This design was run with modified .lib files in place of the original ASAP7 PDK's. Gate delays, capacitances and power were changed (see the excerpt below), so these are not the results of the original ASAP7. The PDK's .lef, .gds and wire RC files are unchanged.

<file path="src/rtl/qam_symbol_framer_pkg.sv">
// Shared types and constants for the QAM symbol framer (package qam_pkg).
package qam_pkg;

  typedef enum logic [1:0] {
    ST_IDLE,
    ST_PREAMBLE,
    ST_DATA
  } state_t;

  localparam logic [1:0] SYM_IDLE     = 2'b00;
  localparam logic [1:0] PRE_A        = 2'b11;
  localparam logic [1:0] PRE_B        = 2'b00;
  localparam int         BITS_PER_SYM = 2;

endpackage

</file>
<file path="src/rtl/qam_symbol_framer_fifo.sv">
// Byte FIFO with first-word-fall-through read data and an occupancy count.
module qam_byte_fifo #(
  parameter int WIDTH = 8,
  parameter int DEPTH = 4
) (
  input  logic                       clk,
  input  logic                       rst,
  input  logic                       push,
  input  logic [WIDTH-1:0]           wr_data,
  input  logic                       pop,
  output logic [WIDTH-1:0]           rd_data,
  output logic [$clog2(DEPTH):0]     level
);

  localparam int AW = $clog2(DEPTH);
  localparam int LW = AW + 1;

  logic [WIDTH-1:0] mem [DEPTH];
  logic [AW-1:0]    wptr, rptr;
  logic             do_push, do_pop;

  // Guard against over/underflow even if a caller misbehaves.
  assign do_push = push && (level != LW'(DEPTH));
  assign do_pop  = pop && (level != '0);
  assign rd_data = mem[rptr];

  always_ff @(posedge clk) begin
    if (do_push) mem[wptr] <= wr_data;
  end

  always_ff @(posedge clk) begin
    if (rst) begin
      wptr  <= '0;
      rptr  <= '0;
      level <= '0;
    end else begin
      if (do_push) wptr <= wptr + 1'b1;
      if (do_pop)  rptr <= rptr + 1'b1;
      case ({do_push, do_pop})
        2'b10:   level <= level + 1'b1;
        2'b01:   level <= level - 1'b1;
        default: level <= level;
      endcase
    end
  end

endmodule

</file>
<file path="src/rtl/qam_symbol_framer.sv">
// Slices buffered payload bytes into 2-bit QAM symbols held for SYM_CLKS clocks.
// QAM_FRAMER_PREAMBLE_EN adds an alternating 11/00 preamble ahead of each burst.
import qam_pkg::*;

module qam_symbol_framer #(
  parameter int SYM_CLKS      = 16,
  parameter int PREAMBLE_SYMS = 8,
  parameter int FIFO_DEPTH    = 4
) (
  input  logic                          clk,
  input  logic                          rst,
  input  logic [7:0]                    in_data,
  input  logic                          in_valid,
  output logic                          in_ready,
  output logic [1:0]                    sym_out,
  output logic                          sym_strobe,
  output logic                          tx_en,
  output logic                          carrier_sync,
  output logic [$clog2(FIFO_DEPTH):0]   fifo_level
);

  localparam int LW    = $clog2(FIFO_DEPTH) + 1;
  localparam int CW    = $clog2(SYM_CLKS);
  localparam int SLOTS = 8 / BITS_PER_SYM;

  if (SYM_CLKS < 2 || PREAMBLE_SYMS < 1 || FIFO_DEPTH < 2) begin : g_bad_param
    $error("qam_symbol_framer: illegal parameter value");
  end

  state_t          state;
  logic [CW-1:0]   cnt;
  logic [1:0]      sidx;
  logic [7:0]      sh;
  logic [7:0]      rd_data;
  logic            push, pop, sym_last, slot_last, have_byte;

`ifdef QAM_FRAMER_PREAMBLE_EN
  localparam int PW = $clog2(PREAMBLE_SYMS) + 1;
  logic [PW-1:0]   pre_idx;
`endif

  assign in_ready  = !rst && (fifo_level != LW'(FIFO_DEPTH));
  assign push      = in_valid && in_ready;
  assign have_byte = (fifo_level != '0);
  assign sym_last  = (cnt == CW'(SYM_CLKS - 1));
  assign slot_last = (sidx == 2'(SLOTS - 1));

  qam_byte_fifo #(.WIDTH(8), .DEPTH(FIFO_DEPTH)) u_fifo (
    .clk     (clk),
    .rst     (rst),
    .push    (push),
    .wr_data (in_data),
    .pop     (pop),
    .rd_data (rd_data),
    .level   (fifo_level)
  );

  // Pops only ever happen on a symbol-boundary edge (or the burst-start edge without preamble).
  always_comb begin
    pop = 1'b0;
    case (state)
`ifdef QAM_FRAMER_PREAMBLE_EN
      ST_PREAMBLE: pop = sym_last && (pre_idx == PW'(PREAMBLE_SYMS - 1));
`else
      ST_IDLE:     pop = have_byte;
`endif
      ST_DATA:     pop = sym_last && slot_last && have_byte;
      default:     pop = 1'b0;
    endcase
  end

  always_ff @(posedge clk) begin
    if (rst) begin
      state        <= ST_IDLE;
      cnt          <= '0;
      sidx         <= '0;
      sh           <= '0;
      sym_out      <= SYM_IDLE;
      sym_strobe   <= 1'b0;
      tx_en        <= 1'b0;
      carrier_sync <= 1'b0;
`ifdef QAM_FRAMER_PREAMBLE_EN
      pre_idx      <= '0;
`endif
    end else begin
      carrier_sync <= 1'b0;
      sym_strobe   <= 1'b0;
      if (state != ST_IDLE) begin
        cnt        <= sym_last ? '0 : cnt + 1'b1;
        sym_strobe <= sym_last;
      end
      case (state)
        ST_IDLE: begin
          cnt <= '0;
          if (have_byte) begin
            carrier_sync <= 1'b1;
            sym_strobe   <= 1'b1;
            tx_en        <= 1'b1;
`ifdef QAM_FRAMER_PREAMBLE_EN
            state        <= ST_PREAMBLE;
            pre_idx      <= '0;
            sym_out      <= PRE_A;
`else
            state        <= ST_DATA;
            sh           <= rd_data;
            sym_out      <= rd_data[7 -: BITS_PER_SYM];
            sidx         <= '0;
`endif
          end
        end
`ifdef QAM_FRAMER_PREAMBLE_EN
        ST_PREAMBLE: begin
          if (sym_last) begin
            if (pop) begin
              state   <= ST_DATA;
              sh      <= rd_data;
              sym_out <= rd_data[7 -: BITS_PER_SYM];
              sidx    <= '0;
            end else begin
              pre_idx <= pre_idx + 1'b1;
              sym_out <= pre_idx[0] ? PRE_A : PRE_B;
            end
          end
        end
`endif
        ST_DATA: begin
          if (sym_last) begin
            if (!slot_last) begin
              sidx    <= sidx + 1'b1;
              sh      <= sh << BITS_PER_SYM;
              sym_out <= sh[7-BITS_PER_SYM -: BITS_PER_SYM];
            end else if (pop) begin
              sh      <= rd_data;
              sym_out <= rd_data[7 -: BITS_PER_SYM];
              sidx    <= '0;
            end else begin
              state      <= ST_IDLE;
              tx_en      <= 1'b0;
              sym_out    <= SYM_IDLE;
              sym_strobe <= 1'b0;
              cnt        <= '0;
            end
          end
        end
        default: state <= ST_IDLE;
      endcase
    end
  end

endmodule

</file>
<file path="config.mk">
export PLATFORM = asap7
export DESIGN_NAME = qam_symbol_framer
export DESIGN_NICKNAME = d
export VERILOG_FILES = /design/src/rtl/qam_symbol_framer_pkg.sv /design/src/rtl/qam_symbol_framer_fifo.sv /design/src/rtl/qam_symbol_framer.sv
export SDC_FILE = /design/constraint.sdc
export NUM_CORES = 1
export LEC_CHECK = 0
export BC_NLDM_LIB_FILES = /design/modified/asap7sc7p5t_AO_RVT_FF_nldm_211120.lib /design/modified/asap7sc7p5t_INVBUF_RVT_FF_nldm_220122.lib /design/modified/asap7sc7p5t_OA_RVT_FF_nldm_211120.lib /design/modified/asap7sc7p5t_SIMPLE_RVT_FF_nldm_211120.lib /design/modified/asap7sc7p5t_SEQ_RVT_FF_nldm_220123.lib
export BUFFER_PORTS_ARGS = -buffer_cell BUFx4_ASAP7_75t_R
export CAP_MARGIN = 25
export CORE_ASPECT_RATIO = 0.75
export CORE_UTILIZATION = 42
export CORNER = BC
export CTS_BUF_LIST = BUFx2_ASAP7_75t_R
export DETAILED_ROUTE_END_ITERATION = 10
export GPL_TIMING_DRIVEN = 0
export PLACE_DENSITY = 0.65
export SYNTH_ARGS = -nofsm -noshare
export SYNTH_HDL_FRONTEND = slang
export SYNTH_SLANG_ARGS = --single-unit
</file>
<file path="constraint.sdc">
# times in ps, capacitances in fF
create_clock -name clk -period 430 [get_ports clk]
set_input_delay 129 -clock clk [delete_from_list [all_inputs] [get_ports clk]]
set_output_delay 129 -clock clk [all_outputs]
set_load 0.5 [all_outputs]
</file>
<file path="asap7_excerpts/config.mk">
# Some lines of asap7/config.mk
# A value set with ?= is a default, which the design's own settings replace.
export DONT_USE_CELLS          = *x1p*_ASAP7* *xp*_ASAP7*
export DONT_USE_CELLS          += SDF* ICG*
export MIN_ROUTING_LAYER       ?= M2
export MIN_CLK_ROUTING_LAYER   ?= M4
export MAX_ROUTING_LAYER       ?= M7
</file>
<file path="asap7_excerpts/tech.lef">
# Some lines of asap7/lef/asap7_tech_1x_201209.lef
LAYER M1
  TYPE ROUTING ;
  DIRECTION VERTICAL ;
  PITCH 0.036 ;
  WIDTH 0.018 ;
END M1
LAYER M2
  TYPE ROUTING ;
  DIRECTION HORIZONTAL ;
  WIDTH 0.018 ;
  PITCH 0.045 0.036 ;
END M2
LAYER M3
  TYPE ROUTING ;
  DIRECTION VERTICAL ;
  PITCH 0.036 ;
  WIDTH 0.018 ;
END M3
LAYER M4
  TYPE ROUTING ;
  DIRECTION HORIZONTAL ;
  PITCH 0.048 ;
  WIDTH 0.024 ;
END M4
LAYER M5
  TYPE ROUTING ;
  DIRECTION VERTICAL ;
  PITCH 0.048 ;
  WIDTH 0.024 ;
END M5
LAYER M6
  TYPE ROUTING ;
  DIRECTION HORIZONTAL ;
  PITCH 0.064 ;
  WIDTH 0.032 ;
END M6
LAYER M7
  TYPE ROUTING ;
  DIRECTION VERTICAL ;
  PITCH 0.064 ;
  WIDTH 0.032 ;
  TYPE ROUTING ;
  DIRECTION VERTICAL ;
END M7
# Some lines of asap7/lef/asap7sc7p5t_28_R_1x_220121a.lef
SITE asap7sc7p5t
  CLASS CORE ;
  SIZE 0.054 BY 0.270 ;
END asap7sc7p5t
</file>
<file path="asap7_excerpts/setRC.tcl">
# Some lines of asap7/setRC.tcl
# Resistance in kohm and capacitance in fF, per um of wire. Final timing uses extracted values instead.
set_layer_rc -layer M2 -resistance 4.62311E-02 -capacitance 1.84542E-01
set_layer_rc -layer M3 -resistance 3.63251E-02 -capacitance 1.53955E-01
set_layer_rc -layer M4 -resistance 2.03083E-02 -capacitance 1.89434E-01
set_layer_rc -layer M5 -resistance 1.93005E-02 -capacitance 1.71593E-01
set_layer_rc -layer M6 -resistance 1.18619E-02 -capacitance 1.76146E-01
set_layer_rc -layer M7 -resistance 1.25311E-02 -capacitance 1.47030E-01
set_wire_rc -signal -resistance 3.23151E-02 -capacitance 1.73323E-01
set_wire_rc -clock -resistance 5.13971E-02 -capacitance 1.44549E-01
</file>
<file path="asap7_excerpts/modified/cells.lib">
/* modified .lib: these are not the original PDK's values */
/* Excerpt of the modified library that the flow read. It holds, for a selection of cell families,
   the type with the most instances after synthesis of the first run. Some cells of the worst setup
   path after synthesis of the first run are included. Delay tables are given for some arcs of that
   path, cut to the rows and columns near its slews and loads. Where several tables fit an arc's
   edges, the slowest sets its delay; tables that set no delay on this path are left out. Further
   tables are examples, with their first few index points only. All files have the units and
   conditions of the first. Everything else is left out. */
/* /design/modified/asap7sc7p5t_AO_RVT_FF_nldm_211120.lib (modified) */
library (asap7sc7p5t_AO_RVT_FF_nldm_211120) {
  delay_model : table_lookup;
  capacitive_load_unit (1,ff);
  leakage_power_unit : "1pW";
  time_unit : "1ps";
  voltage_unit : "1V";
  input_threshold_pct_fall : 50;
  input_threshold_pct_rise : 50;
  nom_voltage : 0.77;
  output_threshold_pct_fall : 50;
  output_threshold_pct_rise : 50;
  slew_lower_threshold_pct_fall : 10;
  slew_lower_threshold_pct_rise : 10;
  slew_upper_threshold_pct_fall : 90;
  slew_upper_threshold_pct_rise : 90;
  lu_table_template (delay_template_7x7_x1) {
    variable_1 : input_net_transition;
    variable_2 : total_output_net_capacitance;
  }
  power_lut_template (power_template_7x7_x1) {
    variable_1 : input_transition_time;
    variable_2 : total_output_net_capacitance;
  }
  cell (AO21x1_ASAP7_75t_R) {
    area : 0.08748;
    leakage_power () {
      value : 96.7778;
    }
    pin (Y) {
      direction : output;
      function : "(A1 * A2) + (B)";
      timing () {
        related_pin : "A1";
        timing_sense : positive_unate;
        timing_type : combinational;
        cell_rise (delay_template_7x7_x1) {
          index_1 ("5, 10");
          index_2 ("0.72, 1.44, 2.88");
          values ( \
            "10.5827, 12.535, 16.0319", \
            "11.3363, 13.2917, 16.7839" \
          );
        }
      }
      internal_power () {
        related_pin : "B";
        when : "(!A1 * !A2)";
        rise_power (power_template_7x7_x1) {
          index_1 ("5, 10, 20");
          index_2 ("0.72, 1.44");
          values ( \
            "0.21674, 0.226936", \
            "0.206333, 0.214723", \
            "0.200239, 0.207845" \
          );
        }
      }
    }
    pin (A1) {
      direction : input;
      capacitance : 0.520807;
    }
    pin (A2) {
      direction : input;
      capacitance : 0.532705;
    }
    pin (B) {
      direction : input;
      capacitance : 0.532949;
    }
  }
}
/* /design/modified/asap7sc7p5t_INVBUF_RVT_FF_nldm_220122.lib (modified) */
library (asap7sc7p5t_INVBUF_RVT_FF_nldm_211120) {
  lu_table_template (delay_template_7x7_x1) {
    variable_1 : input_net_transition;
    variable_2 : total_output_net_capacitance;
  }
  cell (BUFx2_ASAP7_75t_R) {
    area : 0.0729;
    leakage_power () {
      value : 93.9369;
    }
    pin (Y) {
      direction : output;
      function : "A";
      timing () {
        related_pin : "A";
        timing_sense : positive_unate;
        timing_type : combinational;
        cell_rise (delay_template_7x7_x1) {
          index_1 ("5, 10");
          index_2 ("2.88, 5.76, 11.52");
          values ( \
            "21.9614, 27.908, 39.16", \
            "24.1888, 30.139, 41.3889" \
          );
        }
      }
    }
    pin (A) {
      direction : input;
      capacitance : 0.646287;
    }
  }
  cell (BUFx6f_ASAP7_75t_R) {
    area : 0.1458;
    pin (Y) {
      direction : output;
      function : "A";
      timing () {
        related_pin : "A";
        timing_sense : positive_unate;
        timing_type : combinational;
        cell_fall (delay_template_7x7_x1) {
          index_1 ("5, 10, 20");
          index_2 ("11.52, 23.04");
          values ( \
            "23.2489, 30.2986", \
            "25.7303, 32.7658", \
            "30.1528, 37.1844" \
          );
        }
      }
    }
    pin (A) {
      direction : input;
      capacitance : 1.49314;
    }
  }
  cell (INVx1_ASAP7_75t_R) {
    area : 0.04374;
    leakage_power () {
      value : 47.2935;
    }
    pin (Y) {
      direction : output;
      function : "!A";
    }
    pin (A) {
      direction : input;
      capacitance : 0.69739;
    }
  }
  cell (INVx6_ASAP7_75t_R) {
    area : 0.11664;
    pin (Y) {
      direction : output;
      function : "!A";
      timing () {
        related_pin : "A";
        timing_sense : negative_unate;
        timing_type : combinational;
        cell_rise (delay_template_7x7_x1) {
          index_1 ("20, 40, 80");
          index_2 ("5.76, 11.52, 23.04");
          values ( \
            "7.66765, 10.5734, 15.0738", \
            "10.1511, 14.034, 19.8824", \
            "13.5971, 18.8096, 26.4842" \
          );
        }
      }
    }
    pin (A) {
      direction : input;
      capacitance : 3.94386;
    }
  }
}
/* /design/modified/asap7sc7p5t_OA_RVT_FF_nldm_211120.lib (modified) */
library (asap7sc7p5t_OA_RVT_FF_nldm_211120) {
  lu_table_template (delay_template_7x7_x1) {
    variable_1 : input_net_transition;
    variable_2 : total_output_net_capacitance;
  }
  cell (OA21x2_ASAP7_75t_R) {
    area : 0.10206;
    leakage_power () {
      value : 166.934;
    }
    pin (Y) {
      direction : output;
      function : "(A1 * B) + (A2 * B)";
      timing () {
        related_pin : "B";
        timing_sense : positive_unate;
        timing_type : combinational;
        when : "(A1 * !A2)";
        cell_rise (delay_template_7x7_x1) {
          index_1 ("10, 20, 40");
          index_2 ("1.44, 2.88");
          values ( \
            "20.2237, 23.2318", \
            "22.3393, 25.3432", \
            "25.6213, 28.7036" \
          );
        }
      }
    }
    pin (A1) {
      direction : input;
      capacitance : 0.748212;
    }
    pin (A2) {
      direction : input;
      capacitance : 0.784673;
    }
    pin (B) {
      direction : input;
      capacitance : 0.769948;
    }
  }
}
/* /design/modified/asap7sc7p5t_SIMPLE_RVT_FF_nldm_211120.lib (modified) */
library (asap7sc7p5t_SIMPLE_RVT_FF_nldm_250407) {
  lu_table_template (delay_template_7x7) {
    variable_1 : input_net_transition;
    variable_2 : total_output_net_capacitance;
  }
  power_lut_template (power_template_7x7) {
    variable_1 : input_transition_time;
    variable_2 : total_output_net_capacitance;
  }
  cell (AND2x2_ASAP7_75t_R) {
    area : 0.08748;
    cell_leakage_power : 84.0783;
    leakage_power () {
      value : 84.0783;
    }
    pin (Y) {
      direction : output;
      function : "(A * B)";
      timing () {
        related_pin : "A";
        timing_sense : positive_unate;
        timing_type : combinational;
        cell_rise (delay_template_7x7) {
          index_1 ("5, 10, 20");
          index_2 ("1.44, 2.88");
          values ( \
            "14.8064, 17.3417", \
            "15.7947, 18.3276", \
            "17.5584, 20.1048" \
          );
        }
      }
    }
    pin (A) {
      direction : input;
      capacitance : 0.667322;
    }
    pin (B) {
      direction : input;
      capacitance : 0.680873;
    }
  }
  cell (NAND2x1_ASAP7_75t_R) {
    area : 0.08748;
    cell_leakage_power : 64.9903;
    leakage_power () {
      value : 64.9903;
    }
    pin (Y) {
      direction : output;
      function : "(!A) + (!B)";
      timing () {
        related_pin : "A";
        timing_sense : negative_unate;
        timing_type : combinational;
        cell_rise (delay_template_7x7) {
          index_1 ("5, 10");
          index_2 ("0.72, 1.44");
          values ( \
            "7.98759, 10.0499", \
            "9.6758, 11.7504" \
          );
        }
      }
    }
    pin (A) {
      direction : input;
      capacitance : 1.38109;
    }
    pin (B) {
      direction : input;
      capacitance : 1.3831;
    }
  }
  cell (NOR2x1_ASAP7_75t_R) {
    area : 0.08748;
    cell_leakage_power : 38.0745;
    leakage_power () {
      value : 38.0745;
    }
    pin (Y) {
      direction : output;
      function : "(!A * !B)";
      timing () {
        related_pin : "A";
        timing_sense : negative_unate;
        timing_type : combinational;
        cell_rise (delay_template_7x7) {
          index_1 ("5, 10, 20");
          index_2 ("0.72, 1.44, 2.88");
          values ( \
            "9.6102, 12.2858, 17.519", \
            "11.3364, 14.0974, 19.3568", \
            "13.5603, 16.8522, 22.6962" \
          );
        }
      }
      internal_power () {
        related_pin : "B";
        rise_power (power_template_7x7) {
          index_1 ("5, 10, 20");
          index_2 ("0.72, 1.44");
          values ( \
            "0.635227, 0.649907", \
            "0.618905, 0.631079", \
            "0.616021, 0.622198" \
          );
        }
      }
    }
    pin (A) {
      direction : input;
      capacitance : 1.34001;
    }
    pin (B) {
      direction : input;
      capacitance : 1.35815;
    }
  }
  cell (OR3x1_ASAP7_75t_R) {
    area : 0.08748;
    cell_leakage_power : 104.842;
    leakage_power () {
      value : 104.842;
    }
    pin (Y) {
      direction : output;
      function : "(A) + (B) + (C)";
      timing () {
        related_pin : "A";
        timing_sense : positive_unate;
        timing_type : combinational;
        cell_rise (delay_template_7x7) {
          index_1 ("5, 10");
          index_2 ("0.72, 1.44");
          values ( \
            "9.78582, 11.8248", \
            "11.1644, 13.2059" \
          );
        }
      }
    }
    pin (A) {
      direction : input;
      capacitance : 0.660232;
    }
    pin (B) {
      direction : input;
      capacitance : 0.619319;
    }
    pin (C) {
      direction : input;
      capacitance : 0.652731;
    }
  }
  cell (XNOR2x2_ASAP7_75t_R) {
    area : 0.16038;
    cell_leakage_power : 120.405;
    leakage_power () {
      value : 120.405;
    }
    pin (Y) {
      direction : output;
      function : "(A * B) + (!A * !B)";
      timing () {
        related_pin : "A";
        timing_sense : non_unate;
        timing_type : combinational;
        cell_rise (delay_template_7x7) {
          index_1 ("5, 10");
          index_2 ("1.44, 2.88, 5.76");
          values ( \
            "24.0529, 26.6831, 31.4053", \
            "25.3932, 28.0297, 32.747" \
          );
        }
      }
    }
    pin (A) {
      direction : input;
      capacitance : 0.974016;
    }
    pin (B) {
      direction : input;
      capacitance : 0.912906;
    }
  }
}
/* /design/modified/asap7sc7p5t_SEQ_RVT_FF_nldm_220123.lib (modified) */
library (asap7sc7p5t_SEQ_RVT_FF_nldm_220123) {
  lu_table_template (delay_template_7x7) {
    variable_1 : input_net_transition;
    variable_2 : total_output_net_capacitance;
  }
  power_lut_template (passive_power_template_7x1) {
    variable_1 : input_transition_time;
  }
  cell (DFFHQNx1_ASAP7_75t_R) {
    area : 0.2916;
    leakage_power () {
      value : 182.345;
    }
    pin (QN) {
      direction : output;
      function : "IQN";
      timing () {
        related_pin : "CLK";
        timing_sense : non_unate;
        timing_type : rising_edge;
        cell_rise (delay_template_7x7) {
          index_1 ("5, 10, 20");
          index_2 ("0.72, 1.44, 2.88");
          values ( \
            "36.4553, 40.0531, 45.9355", \
            "38.154, 41.7088, 47.598", \
            "40.923, 44.523, 50.4044" \
          );
        }
      }
    }
    pin (CLK) {
      direction : input;
      capacitance : 0.485469;
      internal_power () {
        when : "(!D * !QN)";
        fall_power (passive_power_template_7x1) {
          index_1 ("5, 10, 20");
          values ( \
            "0.759136, 0.753008, 0.747554" \
          );
        }
      }
    }
    pin (D) {
      direction : input;
      capacitance : 0.577855;
    }
    ff (IQN,IQNN) {
      clocked_on : "CLK";
      next_state : "!D";
    }
  }
}
</file>
The following results are with the modified .lib, not the original.
==> Word level (Yosys, flattened, before mapping) <==
Memories as Yosys holds them, arrays and structs flattened. A register that Yosys moved wholly into a read port is not among the register bits.
Cells that the tools add are included.
{ "totals": {"in_bits": 11, "register_bits": 26, "ramBits": 32, "latch_bits": 0, "elab_cells": 91, "n_memories": 1, "rom_bits": 0} }
{ "op_classes": {"muxes": 44, "n_mul": 0, "n_div": 0, "order_cmp": 0, "shifts": 0, "n_bitwise": 1, "n_eq_ne": 11, "add_sub_neg": 6, "reduce_logical": 17} }
{ "memory_table": {"columns": ["memory", "words", "word_bits", "read_ports", "rd_clocked_by_memory_dff", "write_ports", "line", "rtl"], "rows": [
  ["u_fifo.mem", 4, 8, 1, 1, 1, "qam_symbol_framer_fifo.sv:18", "logic [WIDTH-1:0] mem [DEPTH];"]
]} }
{ "ops": {"columns": ["cell", "n"], "rows": [
  ["2-bit two-way mux", 14],
  ["6-bit two-way mux", 4],
  ["4-bit two-way mux", 5],
  ["1-bit two-way mux", 12],
  ["2-bit one-hot mux with 2 select lines", 3],
  ["6-bit one-hot mux with 2 select lines", 1],
  ["2-bit inequality test (second input constant)", 4],
  ["4-bit one-hot mux with 2 select lines", 1],
  ["4-bit AND reduction", 2],
  ["2-bit by 1-bit adder with 2-bit output (second input constant)", 3],
  ["2-bit equality test (second input constant)", 3],
  ["1-bit logical AND", 6],
  ["1-bit one-hot mux with 2 select lines", 3],
  ["3-bit one-hot mux with 2 select lines", 1],
  ["2-bit nonzero test", 3],
  ["5-bit AND reduction", 1],
  ["4-bit by 1-bit adder with 4-bit output (second input constant)", 1],
  ["4-bit equality test (second input constant)", 1],
  ["3-bit by 1-bit adder with 3-bit output (second input constant)", 1],
  ["3-bit by 2-bit inequality test with 1-bit output (second input constant)", 1],
  ["3-bit inequality test (second input constant)", 1],
  ["3-bit AND reduction", 1],
  ["3-bit nonzero test", 1],
  ["3-bit by 1-bit subtractor with 3-bit output (second input constant)", 1],
  ["5 further kinds", 5]
]} }

==> Depth between registers and ports, before layout <==
Gate-level depths: netlist of the first run.
{ "depth": {"ltp_word": 8, "mapped_depth": 8} }

==> Hierarchy <==
A second synthesis of the first run with hierarchy kept.
{ "hier_totals": {"hier_cells": 323, "hier_area_um2": 42.005} }
{ "by_module_without_submodules": {"columns": ["module", "cells_per_inst", "area_each_um2", "seq_area_each_um2", "instances"], "rows": [
  ["qam_byte_fifo", 226, 28.358, 11.956, 1],
  ["qam_symbol_framer", 97, 13.647, 4.957, 1]
]} }

==> Worst setup path after synthesis of the first run <==
No wires, ideal clock.
{ "synth_path": {"path_type": "input to output", "start": "in rst", "end": "out in_ready", "required_ps": 301.0, "cell_stages": 4, "setup_slack_ps": 87.4, "t_arrival_ps": 213.6, "path_cell_list": "BUFx6f INVx6 BUFx2 OA21x2"} }
{ "synth_via": {"elab_chain_len": 2} }
{ "synth_rtl": {"columns": ["element", "line", "rtl"], "rows": [
  ["start: declaration", "qam_symbol_framer.sv:11", "input logic rst,"],
  ["1-bit logical NOT", "qam_symbol_framer.sv:42", "assign in_ready = !rst && (fifo_level != LW'(FIFO_DEPTH));"],
  ["1-bit logical AND", "qam_symbol_framer.sv:42", null],
  ["end: declaration", "qam_symbol_framer.sv:14", "output logic in_ready,"]
]} }
Every way passes these cells.

==> Worst setup path in the final report of the first run <==
Same ends and word-level chain as after synthesis.

==> Use of the excerpt's cells after synthesis of the first run <==
{ "synth_cells_by_type": {"columns": ["cell", "n", "total_area_um2"], "rows": [
  ["DFFHQNx1", 58, 16.913],
  ["AO21x1", 51, 4.461],
  ["NOR2x1", 28, 2.449],
  ["INVx1", 26, 1.137],
  ["AND2x2", 22, 1.925],
  ["OA21x2", 18, 1.837],
  ["NAND2x1", 17, 1.487],
  ["OR3x1", 7, 0.612],
  ["BUFx2", 7, 0.510],
  ["BUFx6f", 6, 0.875],
  ["XNOR2x2", 3, 0.481],
  ["INVx6", 1, 0.117],
  ["other types (15)", 55, 6.474],
  ["all cells", 299, 39.279]
]} }

==> Worst setup path after synthesis of the first run, arc by arc <==
No wires, ideal clock.
{ "synth_launch": {"path_type": "input to output", "port_arrival_ps": 129.0} }
{ "synth_path_arcs": {"columns": ["cell", "arc", "edge_in_out", "in_slew_ps", "output_load_fF", "cell_delay_ps"], "rows": [
  ["BUFx6f", "A to Y", "fall to fall", 0.0, 13.73, 22.1],
  ["INVx6", "A to Y", "fall to rise", 21.8, 5.05, 7.5],
  ["BUFx2", "A to Y", "rise to rise", 8.9, 7.08, 32.3],
  ["OA21x2", "B to Y", "rise to rise", 34.6, 0.50, 22.7]
]} }
{ "synth_capture": {"t_arrival_ps": 213.6, "required_ps": 301.0, "setup_slack_ps": 87.4} }

The following results are with the modified .lib, not the original.
==> results.json, run 1 <==
{
  "outcome": "complete, no violations",
  "cts_root_buffer": "BUFx2",
  "core-area_sq_um": 90.1,
  "grt_pass1_wl_microns": 1180,
  "synthTopCellsByCount": "DFFHQNx1, AO21x1, NOR2x1",
  "finClkSkew_ps": 4.99,
  "endpoint_kind": "output pin",
  "clkTransAtPathRegs_ps": 29,
  "max-vdd-ir-drop_v": 0.00642,
  "ys_ff_latch": 58,
  "clock_sinks": 58,
  "reg2reg_setup_slack_ps": 183,
  "timing.critical_path.arrival_ps": 253,
  "grt_pass1_vias": 2421,
  "placed_cell_area_sq_um": 42.9,
  "hold_slack_ps": 44.1,
  "path_max_fanout": 10,
  "fin_nets": 339,
  "max_freq_ghz": 2.62,
  "vias": 2647,
  "synth_cell_types": 27,
  "die_area_sq_um": 137,
  "floorplan.io_pins": 20,
  "synthTopCellsByArea": "DFFHQNx1, AO21x1, NOR2x1, AND2x2, OA21x2",
  "finalWeightedCongestion": 0.511,
  "cts.path.max_buffers": 2,
  "ys_warn_count": 1,
  "finalSetupViolCount": 0,
  "power_density_nw_per_um2": 20200,
  "drc": 0,
  "synth_top_area_share_pct": 43.1,
  "worstMarginPinSlew_ps": 74.9,
  "slew_headroom_pct": 76.6,
  "io_buffers": 18,
  "synth.avg_cell_area_sq_um": 0.131,
  "cts_tree": "done",
  "cts_resized": 0,
  "grt_usage_pct": 6.90,
  "drt_iter0_drc": 66,
  "p_total_uw": 887,
  "timing_hold_violations_final": 0,
  "ys_seq_area_share_pct": 43.1,
  "dr.pass1.iters": 2,
  "cp-start-kind": "primary input",
  "r2r.worst_path.cells": 7,
  "hold_buffers": 0,
  "wl_per_cell_microns": 1.85,
  "die_x_microns": 13.2,
  "fin_area_sq_um": 44.0,
  "drv_cap": 0,
  "drive_gt1_share_pct": 33.0,
  "power.leakage_nw": 31.2,
  "cts_made_buffers": 9,
  "async_flop_share_pct": 0,
  "rsz0062_at_grt": "false",
  "multiInputGateArea_sq_um": 19.3,
  "r2r_start": "sidx[0]",
  "hold_path_class": "register to register",
  "min_to": "u_fifo.mem[2][1]",
  "post-route-period-util_pct": 88.9,
  "slew_violations": 0,
  "die_y_microns": 10.4,
  "yosysMostFrequentCell": "DFFHQNx1",
  "post-synth-top-area-cell": "DFFHQNx1",
  "min_path_cells": 2,
  "n_antenna_cell": 0,
  "netlist_instances": 299,
  "regArea_sq_um": 16.9,
  "initial_core_util_pct": 43.6,
  "fillers": 457,
  "dp.cells": 377,
  "rows": 30,
  "postCtsSetupBuffers": 0,
  "cp.required_ps": 301,
  "layout-area-overhead-vs-synth_pct": 11.9,
  "tns_ps": 0,
  "stdcell_count": 393,
  "fin_crit_ps": 382,
  "via_per_inst": 6.74,
  "ant_nets": 0,
  "gr-total-overflow": 0,
  "wl_microns": 726,
  "min_from": "u_fifo.mem[2][1]",
  "timing.rr.end": "u_fifo.rptr[0]",
  "syn_nets": 310,
  "synth_top_flop_cell": "DFFHQNx1",
  "critical_path_class": "primary input to output pin",
  "dp_hpwl_microns": 509,
  "insertion_delay_ps": 69,
  "cts_max_level": 3,
  "synth_area_sq_um": 39.3,
  "grt_max_degree": 11
}
## worst max-delay path, stage by stage
cell and delay [ps]:
BUFx6f 22, INVx6 9, BUFx2 38, OA21x2 25, BUFx4 25
## worst max-delay path by stage
stage / start / end / depth (start not counted)
2_1_floorplan: rst / in_ready / 4
3_3_place_gp: rst / in_ready / 5
3_5_place_dp: rst / in_ready / 5
4_1_cts: rst / in_ready / 5
5_1_grt: rst / in_ready / 5
6_report: rst / in_ready / 5
## sequential cells by signal, indices dropped and copies added (netlist names), named ones only
register,count
sidx,2
u_fifo.wptr,2
u_fifo.mem,32
tx_en,1
sym_out,2
sh,6
cnt,4
sym_strobe,1
u_fifo.level,3
u_fifo.rptr,2
carrier_sync,1
## cells in the final DEF (no fill, tap or decap), drive strengths merged
master	n
DFFHQN	58
AO21	51
BUF	48
INV	31
NOR2	29
AND2	22
OA21	18
NAND2	17
AND3	10
OA211	9
AND4	9
OR3	7
OR4	5
AOI221	4
XNOR2	4
OR2	2
AO211	2
OAI21	2
OR5	2
XOR2	1
NOR3	1
AOI21	1
## kinds of logic (layout without fill, tap and decap cells)
| kind of cell | count (synthesis) | in the layout | synth area share, % |
|---|---|---|---|
| and+or+nand+nor | 104 | 104 | 24.2 |
| AOI/OAI and AO/OA | 87 | 87 | 22.9 |
| DFF | 58 | 58 | 43.1 |
| buffers and inverters | 45 | 79 | 7.83 |
| xor gates and xnor gates | 5 | 5 | 2.08 |
## cell type report
type / count / share of cell area (%)
multi-input cells: 196 / 43.9
clock buffers: 12 / 1.99
inverters: 27 / 2.85
clock inverters: 4 / 0.498
well taps: 60 / 3.98
plain buffers: 18 / 4.15
repair buffers: 18 / 4.18
flip-flops and latches: 58 / 38.5
## stage by stage
stage          setup slack, ps  util [%]
2_1_floorplan             87.4         -
3_3_place_gp              48.6      47.6
3_5_place_dp              49.2      47.6
4_1_cts                   49.0      48.8
5_1_grt                   43.9      48.8
6_report                  47.6      48.8
## per-layer routing
layer	up-vias	wire (microns)	GRT usage, %
M7	-	0	0
M3	120	297	11.0
M4	21	58	3.02
M5	0	19	2.13
M2	1437	351	18.0
M6	0	0	0
M1	1069	-	-
## power by group
part           internal [mW]  switching, mW  total [mW]  leakage (nW)
combinational          0.263          0.146       0.408          19.3
clock                 0.0553         0.0714       0.127         0.729
sequential             0.307         0.0448       0.352          11.1
No activity file was read; power rests on OpenSTA's default activity.
==> inputs of run 2 (changes only) <==
PLACE_DENSITY = unset   (was 0.65)
The following results are with the modified .lib, not the original.
==> results.json, run 2 (synthesis gave the netlist of run 1 again) <==
{
  "outcome": "complete, no violations",
  "final_common_cell": "DFFHQNx1",
  "grt_max_degree": 11,
  "dr_wl_m4_microns": 46,
  "dr.pass1.iters": 3,
  "endpoint_kind": "output pin",
  "top_register": "u_fifo.mem",
  "drc": 0,
  "drt-m2-wl_microns": 357,
  "finClkSkew_ps": 4.38,
  "ant_nets": 0,
  "grt_usage_pct": 6.82,
  "cp_top_family": "buffers and inverters",
  "n_antenna_cell": 0,
  "drt_iter0_drc": 81,
  "rsz0062_at_grt": "false",
  "cts_made_buffers": 9,
  "hold_path_class": "register to register",
  "power.leakage_nw": 31.1,
  "fin_crit_ps": 382,
  "via_per_inst": 6.74,
  "cts.path.max_buffers": 2,
  "p_total_uw": 880,
  "timing.critical_path.arrival_ps": 253,
  "route.m3.wl_microns": 304,
  "crit_buf_inv": 4,
  "die_x_microns": 13.2,
  "postCtsSetupBuffers": 0,
  "crit_chain": "BUFx6f > INVx6 > BUFx2 > OA21x2 > BUFx4",
  "clkTransAtPathRegs_ps": 27,
  "gr-total-overflow": 0,
  "wl_per_cell_microns": 1.86,
  "cp-start-kind": "primary input",
  "power_density_nw_per_um2": 20100,
  "clock_sinks": 58,
  "critical_path_class": "primary input to output pin",
  "die_y_microns": 10.4,
  "dp_hpwl_microns": 522,
  "layout-area-overhead-vs-synth_pct": 11.7,
  "slew_headroom_pct": 77.6,
  "finalWeightedCongestion": 0.517,
  "slew_violations": 0,
  "r2r.worst_path.cells": 7,
  "core-area_sq_um": 90.1,
  "cts_max_level": 3,
  "final_cell_mix": "DFFHQNx1, AO21x1, NOR2x1",
  "max_freq_ghz": 2.62,
  "fin_nets": 339,
  "post-route-period-util_pct": 88.9,
  "vias": 2636,
  "max-vdd-ir-drop_v": 0.00514,
  "worstMarginPinSlew_ps": 71.6,
  "cp_slowest_cell": "BUFx2",
  "cts_tree": "done",
  "path_max_fanout": 10,
  "path_depth": 5,
  "grt_pass1_wl_microns": 1150,
  "cts_resized": 0,
  "cts_root_buffer": "BUFx2",
  "wl_microns": 729,
  "io_buffers": 18,
  "finalSetupViolCount": 0,
  "hold_buffers": 0,
  "reg_top3": "u_fifo.mem: 32 flops, sh: 6 flops, cnt: 4 flops",
  "die_area_sq_um": 137,
  "min_path_cells": 1,
  "tns_ps": 0,
  "largest_reg_flops": 32,
  "insertion_delay_ps": 67,
  "initial_core_util_pct": 43.6,
  "floorplan.io_pins": 20,
  "drive_gt1_share_pct": 32.6,
  "cpPeakStageDelay_ps": 39,
  "rows": 30,
  "grt_pass1_vias": 2358,
  "drv_cap": 0,
  "timing_hold_violations_final": 0,
  "cp.required_ps": 301
}
[run 2: cell count changes in the layout (fill, tap and decap cells not counted), sizes merged]
cell,previous run,this run
BUF,48,49
INV,31,28
[run 2: final cells by class]
type | count | area, sq um
repair buffers | 18 | 1.84
flip-flops and latches | 58 | 16.9
plain buffers | 18 | 1.82
clock inverters | 1 | 0.0437
well taps | 60 | 1.75
multi-input cells | 196 | 19.3
fillers | 493 | 46.2
clock buffers | 13 | 0.948
inverters | 27 | 1.25
[run 2: power by group]
group / switching, mW / total, mW / internal [mW]
clock network: 0.0658 / 0.121 / 0.0553
registers: 0.0445 / 0.352 / 0.307
logic: 0.145 / 0.408 / 0.263
[run 2: final timing paths]
check | start | to | slack, ps
worst max-delay path | rst | in_ready | 48
worst min-delay path | sh[2] | sh[2] | 44
worst max register to register | sidx[0] | register | 186
worst min register to register | sh[2] | sh[2] | 44
[run 2: metal layers]
layer  share of wire, %  vias up  global-route usage (%)
M1                    -     1068                       -
M2                   49     1446                    17.8
M3                   42       99                    10.9
M4                  6.3       23                    2.85
M5                  2.9        0                    2.16
M6                    0        0                       0
M7                    0        -                       0
[run 2: per-stage QoR]
step	hold WS, ps	worst slack [ps]	instance area [sq um]	std cells	util, %
3_3_place_gp	42.3	49.1	42.9	377	47.6
5_1_grt	45.4	44.8	43.9	391	48.7
3_5_place_dp	42.1	49.5	42.9	377	47.6
2_1_floorplan	40.3	87.4	39.3	299	-
6_report	43.6	47.7	43.9	391	48.7
4_1_cts	43.7	49.3	43.9	391	48.7
